## src/rtl/trng_pp_pkg.sv

```systemverilog
// Shared constants for the TRNG post-processing path (raw-bit feeder and S-box stage).
package trng_pp_pkg;

    // S-box geometry: 5 bits in, 4 bits out.
    localparam int SBOX_IN_W  = 5;
    localparam int SBOX_OUT_W = 4;

    // Default number of raw bits folded into one decimated bit.
    localparam int XOR_N_DEFAULT = 2;

    // Von Neumann pair decode {first, second}: only unequal pairs carry a bit,
    // and the emitted bit equals the first bit of the pair.
    localparam logic [1:0] VN_PAIR_01 = 2'b01;  // emits 0
    localparam logic [1:0] VN_PAIR_10 = 2'b10;  // emits 1

    // Width of a counter that must hold 0..n-1, never narrower than one bit.
    function automatic int cnt_w(input int n);
        return (n <= 2) ? 1 : $clog2(n);
    endfunction

endpackage

```

## src/rtl/trng_xor_decimator.sv

```systemverilog
// XOR decimator: folds XOR_N raw bits into one decimated bit.
// With TRNG_VN_DEBIAS_EN defined, a von Neumann corrector sits ahead of the
// XOR stage; without it the raw stream feeds the XOR stage directly.
module trng_xor_decimator
    import trng_pp_pkg::*;
#(
    parameter int XOR_N = XOR_N_DEFAULT
) (
    input  logic clk,
    input  logic rst_n,
    input  logic clr,
    input  logic raw_bit,
    input  logic raw_vld,
    output logic dec_bit,
    output logic dec_vld
);

    localparam int XW = cnt_w(XOR_N);

    logic          in_bit;
    logic          in_vld;
    logic [XW-1:0] xcnt;
    logic          acc;
    logic          grp_last;

`ifdef TRNG_VN_DEBIAS_EN
    logic vn_phase;
    logic vn_hold;
    logic vn_pair_ok;

    // An unequal pair emits its first bit; equal pairs are swallowed.
    always_comb begin
        vn_pair_ok = ({vn_hold, raw_bit} == VN_PAIR_01) ||
                     ({vn_hold, raw_bit} == VN_PAIR_10);
        in_vld     = raw_vld && vn_phase && vn_pair_ok;
        in_bit     = vn_hold;
    end

    // Pair tracking: hold the first bit, then decode on the second.
    always_ff @(posedge clk or negedge rst_n) begin
        if (!rst_n) begin
            vn_phase <= 1'b0;
            vn_hold  <= 1'b0;
        end else if (clr) begin
            vn_phase <= 1'b0;
            vn_hold  <= 1'b0;
        end else if (raw_vld) begin
            vn_phase <= ~vn_phase;
            if (!vn_phase) begin
                vn_hold <= raw_bit;
            end
        end
    end
`else
    // Raw stream drives the XOR stage unchanged.
    always_comb begin
        in_vld = raw_vld;
        in_bit = raw_bit;
    end
`endif

    // Decimated bit appears combinationally on the last bit of a group.
    always_comb begin
        grp_last = (xcnt == XW'(XOR_N - 1));
        dec_vld  = in_vld && grp_last;
        dec_bit  = acc ^ in_bit;
    end

    // Group counter and running parity; both restart after each output bit.
    always_ff @(posedge clk or negedge rst_n) begin
        if (!rst_n) begin
            xcnt <= '0;
            acc  <= 1'b0;
        end else if (clr) begin
            xcnt <= '0;
            acc  <= 1'b0;
        end else if (in_vld) begin
            if (grp_last) begin
                xcnt <= '0;
                acc  <= 1'b0;
            end else begin
                xcnt <= xcnt + 1'b1;
                acc  <= acc ^ in_bit;
            end
        end
    end

endmodule

```

## src/rtl/sbox_in_packer.sv

```systemverilog
// S-box input packer: decimates the raw RO stream, packs WORD_W bits per word
// (first bit at the MSB) and offers each word on a valid/ready register.
// A word completing while the register is still held is dropped and OVF set.
// Optional von Neumann corrector in the decimator: TRNG_VN_DEBIAS_EN.
module sbox_in_packer
    import trng_pp_pkg::*;
#(
    parameter int XOR_N  = XOR_N_DEFAULT,
    parameter int WORD_W = SBOX_IN_W
) (
    input  logic              CLK,
    input  logic              RST_N,
    input  logic              RAW_BIT,
    input  logic              RAW_VLD,
    input  logic              CLR,
    output logic [WORD_W-1:0] D_OUT,
    output logic              D_VLD,
    input  logic              D_RDY,
    output logic              OVF
);

    localparam int BW = cnt_w(WORD_W);

    logic              c;
    logic              cv;
    logic [BW-1:0]     bcnt;
    logic [WORD_W-2:0] sr;
    logic [WORD_W-1:0] w;
    logic              word_done;
    logic              can_load;

    trng_xor_decimator #(
        .XOR_N (XOR_N)
    ) u_dec (
        .clk     (CLK),
        .rst_n   (RST_N),
        .clr     (CLR),
        .raw_bit (RAW_BIT),
        .raw_vld (RAW_VLD),
        .dec_bit (c),
        .dec_vld (cv)
    );

    // Word assembly view: the shift register plus the bit arriving now.
    always_comb begin
        w         = {sr, c};
        word_done = cv && (bcnt == BW'(WORD_W - 1));
        can_load  = !D_VLD || D_RDY;
    end

    // Bit counter and shift register keep collecting regardless of back-pressure.
    always_ff @(posedge CLK or negedge RST_N) begin
        if (!RST_N) begin
            bcnt <= '0;
            sr   <= '0;
        end else if (CLR) begin
            bcnt <= '0;
            sr   <= '0;
        end else if (cv) begin
            sr <= w[WORD_W-2:0];
            if (word_done) begin
                bcnt <= '0;
            end else begin
                bcnt <= bcnt + 1'b1;
            end
        end
    end

    // Output register: load, drop-with-flag, or release on handshake.
    always_ff @(posedge CLK or negedge RST_N) begin
        if (!RST_N) begin
            D_OUT <= '0;
            D_VLD <= 1'b0;
            OVF   <= 1'b0;
        end else if (CLR) begin
            D_OUT <= '0;
            D_VLD <= 1'b0;
            OVF   <= 1'b0;
        end else if (word_done) begin
            if (can_load) begin
                D_OUT <= w;
                D_VLD <= 1'b1;
            end else begin
                OVF <= 1'b1;
            end
        end else if (D_VLD && D_RDY) begin
            D_VLD <= 1'b0;
        end
    end

endmodule
```

## config.mk

```make
export PLATFORM = asap7
export DESIGN_NAME = sbox_in_packer
export DESIGN_NICKNAME = d
export VERILOG_FILES = /design/src/rtl/trng_pp_pkg.sv /design/src/rtl/trng_xor_decimator.sv /design/src/rtl/sbox_in_packer.sv
export SDC_FILE = /design/constraint.sdc
export NUM_CORES = 1
export LEC_CHECK = 0
export BUFFER_PORTS_ARGS = -buffer_cell BUFx2_ASAP7_75t_R
export CORE_MARGIN = 2.5
export CORE_UTILIZATION = 58
export CORNER = BC
export CTS_BUF_LIST = BUFx4_ASAP7_75t_R BUFx8_ASAP7_75t_R
export DETAILED_ROUTE_END_ITERATION = 10
export PLACE_DENSITY = 0.82
export SYNTH_ARGS = -nofsm -noshare
export SYNTH_HDL_FRONTEND = slang
export SYNTH_HIERARCHICAL = 1
export SYNTH_MINIMUM_KEEP_SIZE = 0
export SYNTH_SLANG_ARGS = --single-unit
export TNS_END_PERCENT = 10
```

## constraint.sdc

```tcl
# times in ps, capacitances in fF
create_clock -name CLK -period 229 [get_ports CLK]
set_input_delay 0 -clock CLK [delete_from_list [all_inputs] [get_ports CLK]]
set_output_delay 0 -clock CLK [all_outputs]
set_load 10 [all_outputs]
```

=== Word level (Yosys, flattened, before mapping) ===
Index checks and enable logic that the tools add are counted.

* Add/sub/neg operators: 2
* Eq/ne operators: 3
* Mux-type cells: 21
* Bitwise gates (word level): 1
* Reductions and logical operators: 13

{| class="wikitable"
|+ Operator list
! cell !! count
|-
| 2-to-1 mux 5 bit || 3
|-
| 2-to-1 mux 1 bit || 13
|-
| 2-to-1 mux 3 bit || 3
|-
| 2-to-1 mux 4 bit || 2
|-
| nonzero test 2 bit || 4
|-
| AND reduction 2 bit || 3
|-
| adder 3 x 1 -> 3 bit (second input constant) || 1
|-
| equality test 3 bit (second input constant) || 1
|-
| logical AND 1 bit || 3
|-
| inequality test 3 x 2 -> 1 bit (second input constant) || 1
|-
| nonzero test 3 bit || 1
|-
| inequality test 2 bit (second input constant) || 1
|-
| adder 1 bit (second input constant) || 1
|-
| logical NOT 1 bit || 1
|-
| logical OR 1 bit || 1
|-
| bitwise XOR 1 bit || 1
|}

* Register bits after elaboration: 16
* Output and inout bits: 7

=== Logic depth before layout (Yosys ltp) ===
Gate-level depths: netlist of run 1.

* Depth in word-level cells: 5
* Mapped depth: 7
* Mapped depth without buffers: 6

=== Modules after synthesis ===
Netlist of run 1, hierarchy kept.

{| class="wikitable"
|+ Modules (own cells, without submodules)
! module !! instances !! cells an instance !! area an instance (µm²)
|-
| sbox_in_packer || 1 || 70 || 10.293
|-
| trng_xor_decimator || 1 || 13 || 1.837
|}

=== Least setup slack after synthesis of run 1 ===
Ideal clock, no wire load.

* Path type: flip-flop to flip-flop
* Start: register u_dec.xcnt (netlist: u_dec/grp_last)
* End: register D_OUT[4]
* Library setup time: 14.8 ps
* Data arrival time: 167.9 ps
* Required time: 214.2 ps
* Path slack: 46.4 ps
* Stages on the path, launching flop included: 7
* Clock period less this slack: 182.6 ps
* Cell sequence: DFFASRHQNx1 > INVx1 > AND2x2 > BUFx12f > AND5x2 > OR2x2 > OA211x2

* Longest elaborated chain between the ends: 4

{| class="wikitable"
|+ RTL lines
! item !! line !! RTL
|-
| start: declaration || trng_xor_decimator.sv:22 || <nowiki>logic [XW-1:0] xcnt;</nowiki>
|-
| start signal: assignment || trng_xor_decimator.sv:82 || <nowiki>xcnt <= xcnt + 1'b1;</nowiki>
|-
| logical AND 1 bit || trng_xor_decimator.sv:65 || <nowiki>dec_vld = in_vld && grp_last;</nowiki>
|-
| named net cv || sbox_in_packer.sv:25 || <nowiki>logic cv;</nowiki>
|-
| logical AND 1 bit || sbox_in_packer.sv:47 || <nowiki>word_done = cv && (bcnt == BW'(WORD_W - 1));</nowiki>
|-
| nonzero test 2 bit (no line) || n/a ||
|-
| AND reduction 2 bit (no line) || n/a ||
|-
| end signal: assignment || sbox_in_packer.sv:81 || <nowiki>D_OUT <= w;</nowiki>
|-
| end: declaration || sbox_in_packer.sv:16 || <nowiki>output logic [WORD_W-1:0] D_OUT,</nowiki>
|}

The timed path passes the listed nets, and every way through them passes these cells.
A chain may end at the register's enable or synchronous reset.

=== Worst setup path in the final report of run 1 ===
Ends and elaborated chain as after synthesis.

==> flow_summary.toml, run 1 <==
[status]
status = "finished, final reports clean"

[timing]
rsz0062_at_grt = "no"
fin_crit_ps = 196
tns_ps = 0
setup_viol = 0
skew_ps = 1.80
fin_ws_ps = 32.6
max_freq_ghz = 5.09
finalMaxSlewViolations = 0
min_period_over_period = 0.858
hold_ws_ps = 1.33
worst_pin_slew_ps = 50.0
relSlewSlack = 0.844
finalHoldViolations = 0

[clocking]
clock_sinks = 16
postCtsSetupRepairBufs = 0
cts_buffer_depth = 2
path_clk_slew_ps = 14
cts_tree = "built"
cts_max_level = 1
cts_root_buf = "BUFx4"
ctsResizeCount = 0
cts_hold_buffers = 13
cts_made_buffers = 3
worstSkewPairLatency_ps = 37

[die]
ios = 13
dieHeight_um = 9.57
fp-row-count = 16
die_x_um = 9.57
start_util = 0.627
coreArea_um2 = 19.4
dieArea_um2 = 91.6

[power_and_ir_drop]
p_sw_frac = 0.292
comb_power_share = 0.170
internal-power_mw = 0.131
max-vdd-ir-drop_mv = 4.47
power.share.sequential = 0.380
power.switching_mw = 0.0543
p_total_mw = 0.186
power_leakage_nw = 7.59
power_density_nw_per_um2 = 11900
p_clk_frac = 0.450

[critical_path]
cp-end-kind = "flop"
reg2reg_setup_slack_ps = 33
cp_max_fo = 10
crit_end = "D_OUT[4]"
crit_chain = "INVx1, AND2x2, INVx8, OR4x1, AO21x1, OA211x2"
crit_slowest_cell = "DFFASRHQNx1"
slowest_delay_ps = 50
timing_worst_setup_path_type = "flop to flop"
worstPathArrival_ps = 230
r2r-end = "D_OUT[4]"
reg2reg_depth = 6
start_kind = "flop"
startpoint = "u_dec/grp_last"
cp.required_ps = 263
rr_startpoint = "u_dec/grp_last"

[layout]
nFillCells = 91
nets = 130
post-route-cell-area_um2 = 15.6
instances_no_fill = 155
syn2layout_area_growth_pct = 28.4
drive_above_1_share = 0.390
finalCoreUtilization = 0.804
n_antenna_cell = 0

[synth]
ys.flop_type = "DFFASRHQNx1"
yosys_warnings = 33
async_flop_share = 1.00
avgSynthCellArea_um2 = 0.146
ys_ff_latch = 16
synthCells = 83
ys_top_cells_by_count = "16 x DFFASRHQNx1, 15 x INVx1, 8 x OA211x2"
synth_top_area_frac = 0.500
synth_area_leaders = "DFFASRHQNx1 50%, OA211x2 7.7%, INVx1 5.4%"
syn_area_um2 = 12.1
synth.most_common_cell = "DFFASRHQNx1"
yosysSeqAreaShare = 0.500
synthDistinctLibCells = 25
synth_area_leader_cell = "DFFASRHQNx1"

[place]
pre_cts_ws_ps = 37.4
postPlaceCellArea_um2 = 14.1
port-buffer-count = 12
hpwlAfterDp_um = 171
globalplace.congestion = 0.520
dp_cells = 138

[grt]
track_usage = 0.0328
gr-total-overflow = 0
grt_pass1_vias = 839
grt_pass1_wl_um = 381
grt_max_degree = 17

[drt]
ant_nets = 0
drtIter0Drc = 12
totalWireLength_um = 232
wl_m3_um = 121
firstDrtPassIters = 2
wl_m4_um = 35
vias = 847
drc_errors = 0
viasPerCell = 5.46
wire_per_inst_um = 1.50
wl_m2_um = 70

[hold_path]
hold_class = "input pin to asynchronous set/reset pin"

[flow_run]
cap_violations = 0
## cells by family after synthesis
logic type,Yosys count,share of synthesized area
XOR/XNOR,2,0.0276
AND/OR/NAND/NOR,24,0.194
buffers and inverters,20,0.105
other,2,0.00721
flip-flops,16,0.500
AO/OA/AOI/OAI,19,0.167
## cells in the final DEF (no fill, tap or decap), drive strengths merged, types with 4 or more instances in the layout
cell	synthesis	routed
BUF	3	29
TIEHI	2	16
DFFASRHQN	16	16
AND3	4	4
NOR2	5	5
NAND2	7	7
OA211	8	8
AO21	6	6
INV	17	17
## registers in the layout, indices dropped and copies added (netlist names)
| register | flops |
|---|---|
| D_OUT | 5 |
| sr | 4 |
| bcnt | 3 |
| D_VLD | 1 |
| OVF | 1 |
| u_dec/acc | 1 |
| u_dec/grp_last | 1 |
## critical path, delay by kind of cell (launching register included)
family	cells	cell delay [ps]
and+or+nand+nor	2	70
DFF	1	50
AOI/OAI and AO/OA	2	44
buffers and inverters	2	26
## worst min path at each step
stage,cells past startpoint,slack (ps),to
6_report,4,1,sr[2]
5_1_grt,4,3,sr[2]
4_1_cts,4,2,sr[2]
3_5_place_dp,1,6,D_OUT[3]
3_3_place_gp,1,6,D_OUT[1]
2_1_floorplan,0,-17,D_OUT[0]
## power groups by stage
| stage | clock network [mW] | registers [mW] | logic, mW |
|---|---|---|---|
| finish | 0.0835 | 0.0705 | 0.0316 |
| CTS | 0.0841 | 0.0705 | 0.0309 |
| global placement | 0 | 0.0720 | 0.0256 |
| floorplan | 0 | 0.0716 | 0.0225 |
| global route | 0.0872 | 0.0708 | 0.0329 |
| detailed placement | 0 | 0.0722 | 0.0261 |
## layer usage
layer	global-route usage	part of all wire
M7	0	0
M2	0.0598	0.30
M4	0.0213	0.15
M3	0.0679	0.52
M6	0	0
M5	0.0106	0.022
## area by class of cell
class	instances	area, µm²	share of cell area
Inverter	17	0.860	0.0552
Sequential cell	16	6.07	0.390
Multi-Input combinational cell	45	4.71	0.302
Timing Repair Buffer	25	1.82	0.117
Tap cell	32	0.933	0.0599
Clock buffer	4	0.481	0.0309
Tie cell	16	0.700	0.0449
No activity file was read; power rests on OpenSTA's default activity.
==> inputs of run 2 (changes only) <==
Settings changed: BUFFER_PORTS_ARGS -buffer_cell BUFx2_ASAP7_75t_R to -buffer_cell BUFx3_ASAP7_75t_R, CORE_UTILIZATION 58 to 55, PLACE_DENSITY 0.82 to 0.78.
==> run 2 against run 1 <==
Combinational power decreased by 1%; worst hold slack got worse by 0.21 ps; wire length decreased by 6.9%; sequential power about the same; critical endpoint unchanged; highest routed layer unchanged.
==> flow_summary.toml, run 2 (synthesis gave the netlist of run 1 again) <==
[layout]
largest_register_ffs = 5
biggestRegsByFlops = "D_OUT (5), sr (4), bcnt (3)"
nets = 129
instances_no_fill = 153
final_cell_mix = "16 x DFFASRHQNx1, 16 x TIEHIx1, 15 x INVx1, 12 x BUFx2, 12 x BUFx3"
drive_above_1_share = 0.380
nFillCells = 108
syn2layout_area_growth_pct = 27.8
regMostFlops = "D_OUT"
n_antenna_cell = 0

[clocking]
cts_tree = "built"
clock_sinks = 16
cts_buffer_depth = 2
worstSkewPairLatency_ps = 37
cts_root_buf = "BUFx4"
cts_max_level = 1
path_clk_slew_ps = 14
ctsResizeCount = 0
cts_made_buffers = 3

[power_and_ir_drop]
power_density_nw_per_um2 = 10600
max-vdd-ir-drop_mv = 3.30
power_leakage_nw = 7.75
p_total_mw = 0.164

[timing]
worst_pin_slew_ps = 49.9
skew_ps = 1.72
setup_viol = 0
rsz0062_at_grt = "no"
max_freq_ghz = 5.11
relSlewSlack = 0.844
finalMaxSlewViolations = 0
finalHoldViolations = 0
min_period_over_period = 0.855
fin_crit_ps = 196
tns_ps = 0
fin_ws_ps = 33.2

[place]
hpwlAfterDp_um = 163
port-buffer-count = 12
dp_cells = 138
globalplace.congestion = 0.524
pre_cts_ws_ps = 37.6

[hold_path]
hold_class = "input pin to asynchronous set/reset pin"

[die]
coreArea_um2 = 20.1
dieArea_um2 = 94.0
start_util = 0.605
die_x_um = 9.70
dieHeight_um = 9.70
ios = 13
fp-row-count = 16

[critical_path]
timing_worst_setup_path_type = "flop to flop"
crit_chain = "INVx1, AND2x2, INVx8, OR4x1, AO21x1, OA211x2"
worstPathArrival_ps = 228
cp_max_fo = 10
start_kind = "flop"
crit_slowest_cell = "DFFASRHQNx1"
cp-end-kind = "flop"
crit_buf_inv = 2
slowest_delay_ps = 50
cp.required_ps = 262
critPathTopFamily = "simple AND/OR/NAND/NOR gates"

[drt]
wl_m2_um = 81
drc_errors = 0
vias = 837
wl_m4_um = 29
totalWireLength_um = 216
firstDrtPassIters = 2
wire_per_inst_um = 1.41
ant_nets = 0
wl_m3_um = 102
viasPerCell = 5.47
drtIter0Drc = 15

[grt]
gr-total-overflow = 0
grt_max_degree = 17
grt_pass1_vias = 822
grt_pass1_wl_um = 360
track_usage = 0.0286

[flow_run]
cap_violations = 0

[status]
status = "finished, final reports clean"
==> run 2: cell types whose count changed in the layout (fill, tap and decap cells not counted), sizes merged <==
cell / delta
BUF: -2
==> run 2: per-stage QoR <==
stage / instance area, µm² / utilization / hold slack, ps
final: 15.5 / 0.773 / 1.12
after global routing: 15.5 / 0.773 / 2.22
after floorplan: 12.7 / - / -16.9
after detailed placement: 14.3 / 0.714 / 4.32
after CTS: 15.5 / 0.773 / 1.56
after global placement: 14.3 / 0.714 / 4.39
==> run 2: final cells by class <==
type,instances,area (µm²),area share
Clock buffer,3,0.306,0.0198
Inverter,17,0.860,0.0555
Multi-Input combinational cell,45,4.71,0.304
Sequential cell,16,6.07,0.391
Tap cell,32,0.933,0.0602
Tie cell,16,0.700,0.0452
Timing Repair Buffer,24,1.92,0.124
==> run 2: path summary, 6_finish.rpt <==
path	start	endpoint	slack [ps]	cells after the start
min reg2reg	OVF	OVF	50	2
min in group CLK	CLR	OVF	2	4
min	RST_N	D_OUT[1]	1	4
max	u_dec/grp_last	D_OUT[4]	33	6
max in group asynchronous	RST_N	D_VLD	217	4
max reg2reg	u_dec/grp_last	D_OUT[4]	33	6
==> run 2: metal layers <==
layer,global-route usage,share of wire
M2,0.0569,0.38
M3,0.0564,0.47
M4,0.0196,0.13
M5,0.00632,0.014
M6,0,0
M7,0,0
==> run 2: power breakdown <==
group	leakage, nW	switching [mW]	internal (mW)
logic	5.90	0.0168	0.0144
registers	1.63	0.00423	0.0663
clock network	0.228	0.0312	0.0315
==> run 2: timing repair <==
action | 4_1_cts | 5_1_grt
hold endpoints to repair | 22 | 0
hold buffers | 12 | 0
setup buffers | 0 | 0
==> run 2: tightest hold or removal path: cells and delay by family <==
| kind | cells | cell delay (ps) |
|---|---|---|
| buffers and inverters | 4 | 60 |
==> inputs of run 3 (changes only) <==
Settings changed: PLACE_DENSITY 0.78 to 0.89.
==> run 3 against run 2 <==
Clock skew about the same; sequential share of layout area unchanged; global-route usage up 0.33 points; core utilization unchanged; via count up 3.0%; count of clock-buffer cells in the layout unchanged; wire length up 11%; clock power about the same.
==> flow_summary.toml, run 3 (synthesis gave the netlist of run 1 again) <==
[drt]
firstDrtPassIters = 2
wl_m2_um = 80
vias = 862
wire_per_inst_um = 1.57
ant_nets = 0
wl_m4_um = 32
totalWireLength_um = 240
viasPerCell = 5.63
drtIter0Drc = 13
drc_errors = 0
wl_m3_um = 116

[timing]
rsz0062_at_grt = "no"
hold_ws_ps = 1.53
finalMaxSlewViolations = 0
fin_ws_ps = 30.7
relSlewSlack = 0.840
setup_viol = 0
tns_ps = 0
max_freq_ghz = 5.04
min_period_over_period = 0.866
skew_ps = 1.72
worst_pin_slew_ps = 51.2
fin_crit_ps = 198
finalHoldViolations = 0

[grt]
grt_max_degree = 17
track_usage = 0.0319
grt_pass1_wl_um = 400
grt_pass1_vias = 849
gr-total-overflow = 0

[die]
dieHeight_um = 9.70
ios = 13
start_util = 0.605
fp-row-count = 16
die_x_um = 9.70
dieArea_um2 = 94.0
coreArea_um2 = 20.1

[place]
postPlaceCellArea_um2 = 14.3
pre_cts_ws_ps = 34.2
dp_cells = 138
port-buffer-count = 12
hpwlAfterDp_um = 170
globalplace.congestion = 0.503

[critical_path]
crit_chain = "INVx1, AND2x2, INVx8, OR4x1, AO21x1, OA211x2"
crit_buf_inv = 2
cp-end-kind = "flop"
start_kind = "flop"
slowest_delay_ps = 50
crit_slowest_cell = "DFFASRHQNx1"
reg2reg_setup_slack_ps = 31
worstPathArrival_ps = 231
critPathTopFamily = "simple AND/OR/NAND/NOR gates"
timing_worst_setup_path_type = "flop to flop"
cp_max_fo = 10
cp.required_ps = 262

[clocking]
cts_buffer_depth = 2
cts_max_level = 1
cts_made_buffers = 3
cts_root_buf = "BUFx4"
cts_tree = "built"
worstSkewPairLatency_ps = 37
postCtsSetupRepairBufs = 0
clock_sinks = 16
path_clk_slew_ps = 14
cts_hold_buffers = 12
ctsResizeCount = 0

[layout]
post-route-cell-area_um2 = 15.5
largest_register_ffs = 5
nets = 129
regMostFlops = "D_OUT"
drive_above_1_share = 0.380
nFillCells = 97
final_cell_mix = "16 x DFFASRHQNx1, 16 x TIEHIx1, 15 x INVx1, 12 x BUFx2, 12 x BUFx3"
instances_no_fill = 153
syn2layout_area_growth_pct = 27.8
biggestRegsByFlops = "D_OUT (5), sr (4), bcnt (3)"
n_antenna_cell = 0

[power_and_ir_drop]
power_leakage_nw = 7.75
power_density_nw_per_um2 = 10600
max-vdd-ir-drop_mv = 4.30

[hold_path]
hold_class = "input pin to asynchronous set/reset pin"

[flow_run]
cap_violations = 0

[status]
status = "finished, final reports clean"
[run 3: cell counts in the layout (fill, tap and decap cells not counted)]
Identical to the previous run, type by type.
[run 3: through the flow]
| step | power (mW) | util |
|---|---|---|
| 2_1_floorplan | 0.0941 | - |
| 3_3_place_gp | 0.0984 | 0.714 |
| 3_5_place_dp | 0.0991 | 0.714 |
| 4_1_cts | 0.164 | 0.773 |
| 5_1_grt | 0.170 | 0.773 |
| 6_report | 0.165 | 0.773 |
[run 3: tightest hold or removal path, cell delays in order]
cell and delay (ps):
BUFx2 10, BUFx2 12, BUFx3 11, BUFx2 29
[run 3: per-layer routing]
| layer | global-route usage | vias to the layer above | share of wire |
|---|---|---|---|
| M7 | 0 | - | 0 |
| M5 | 0.0143 | 0 | 0.042 |
| M3 | 0.0614 | 62 | 0.48 |
| M4 | 0.0200 | 9 | 0.13 |
| M6 | 0 | 0 | 0 |
| M1 | - | 327 | - |
| M2 | 0.0606 | 464 | 0.33 |
[run 3: path summary, 6_finish.rpt]
path                                     start       end  depth (start not counted)
worst min register to register             OVF       OVF                          2
min in group CLK                           CLR       OVF                          4
worst max-delay path            u_dec/grp_last  D_OUT[4]                          6
worst min-delay path                     RST_N  D_OUT[3]                          4
max in group asynchronous                RST_N  D_OUT[0]                          4
worst max register to register  u_dec/grp_last  D_OUT[4]                          6
[run 3: power breakdown]
part	internal, mW	switching, mW	leakage (nW)
Sequential	0.0663	0.00439	1.63
Combinational	0.0144	0.0172	5.90
Clock	0.0315	0.0310	0.228
[run 3: final cells by class]
| cell class | instances | area, µm² | area share |
|---|---|---|---|
| Sequential cell | 16 | 6.07 | 0.391 |
| Multi-Input combinational cell | 45 | 4.71 | 0.304 |
| Timing Repair Buffer | 24 | 1.92 | 0.124 |
| Tap cell | 32 | 0.933 | 0.0602 |
| Inverter | 17 | 0.860 | 0.0555 |
| Tie cell | 16 | 0.700 | 0.0452 |
| Clock buffer | 3 | 0.306 | 0.0198 |
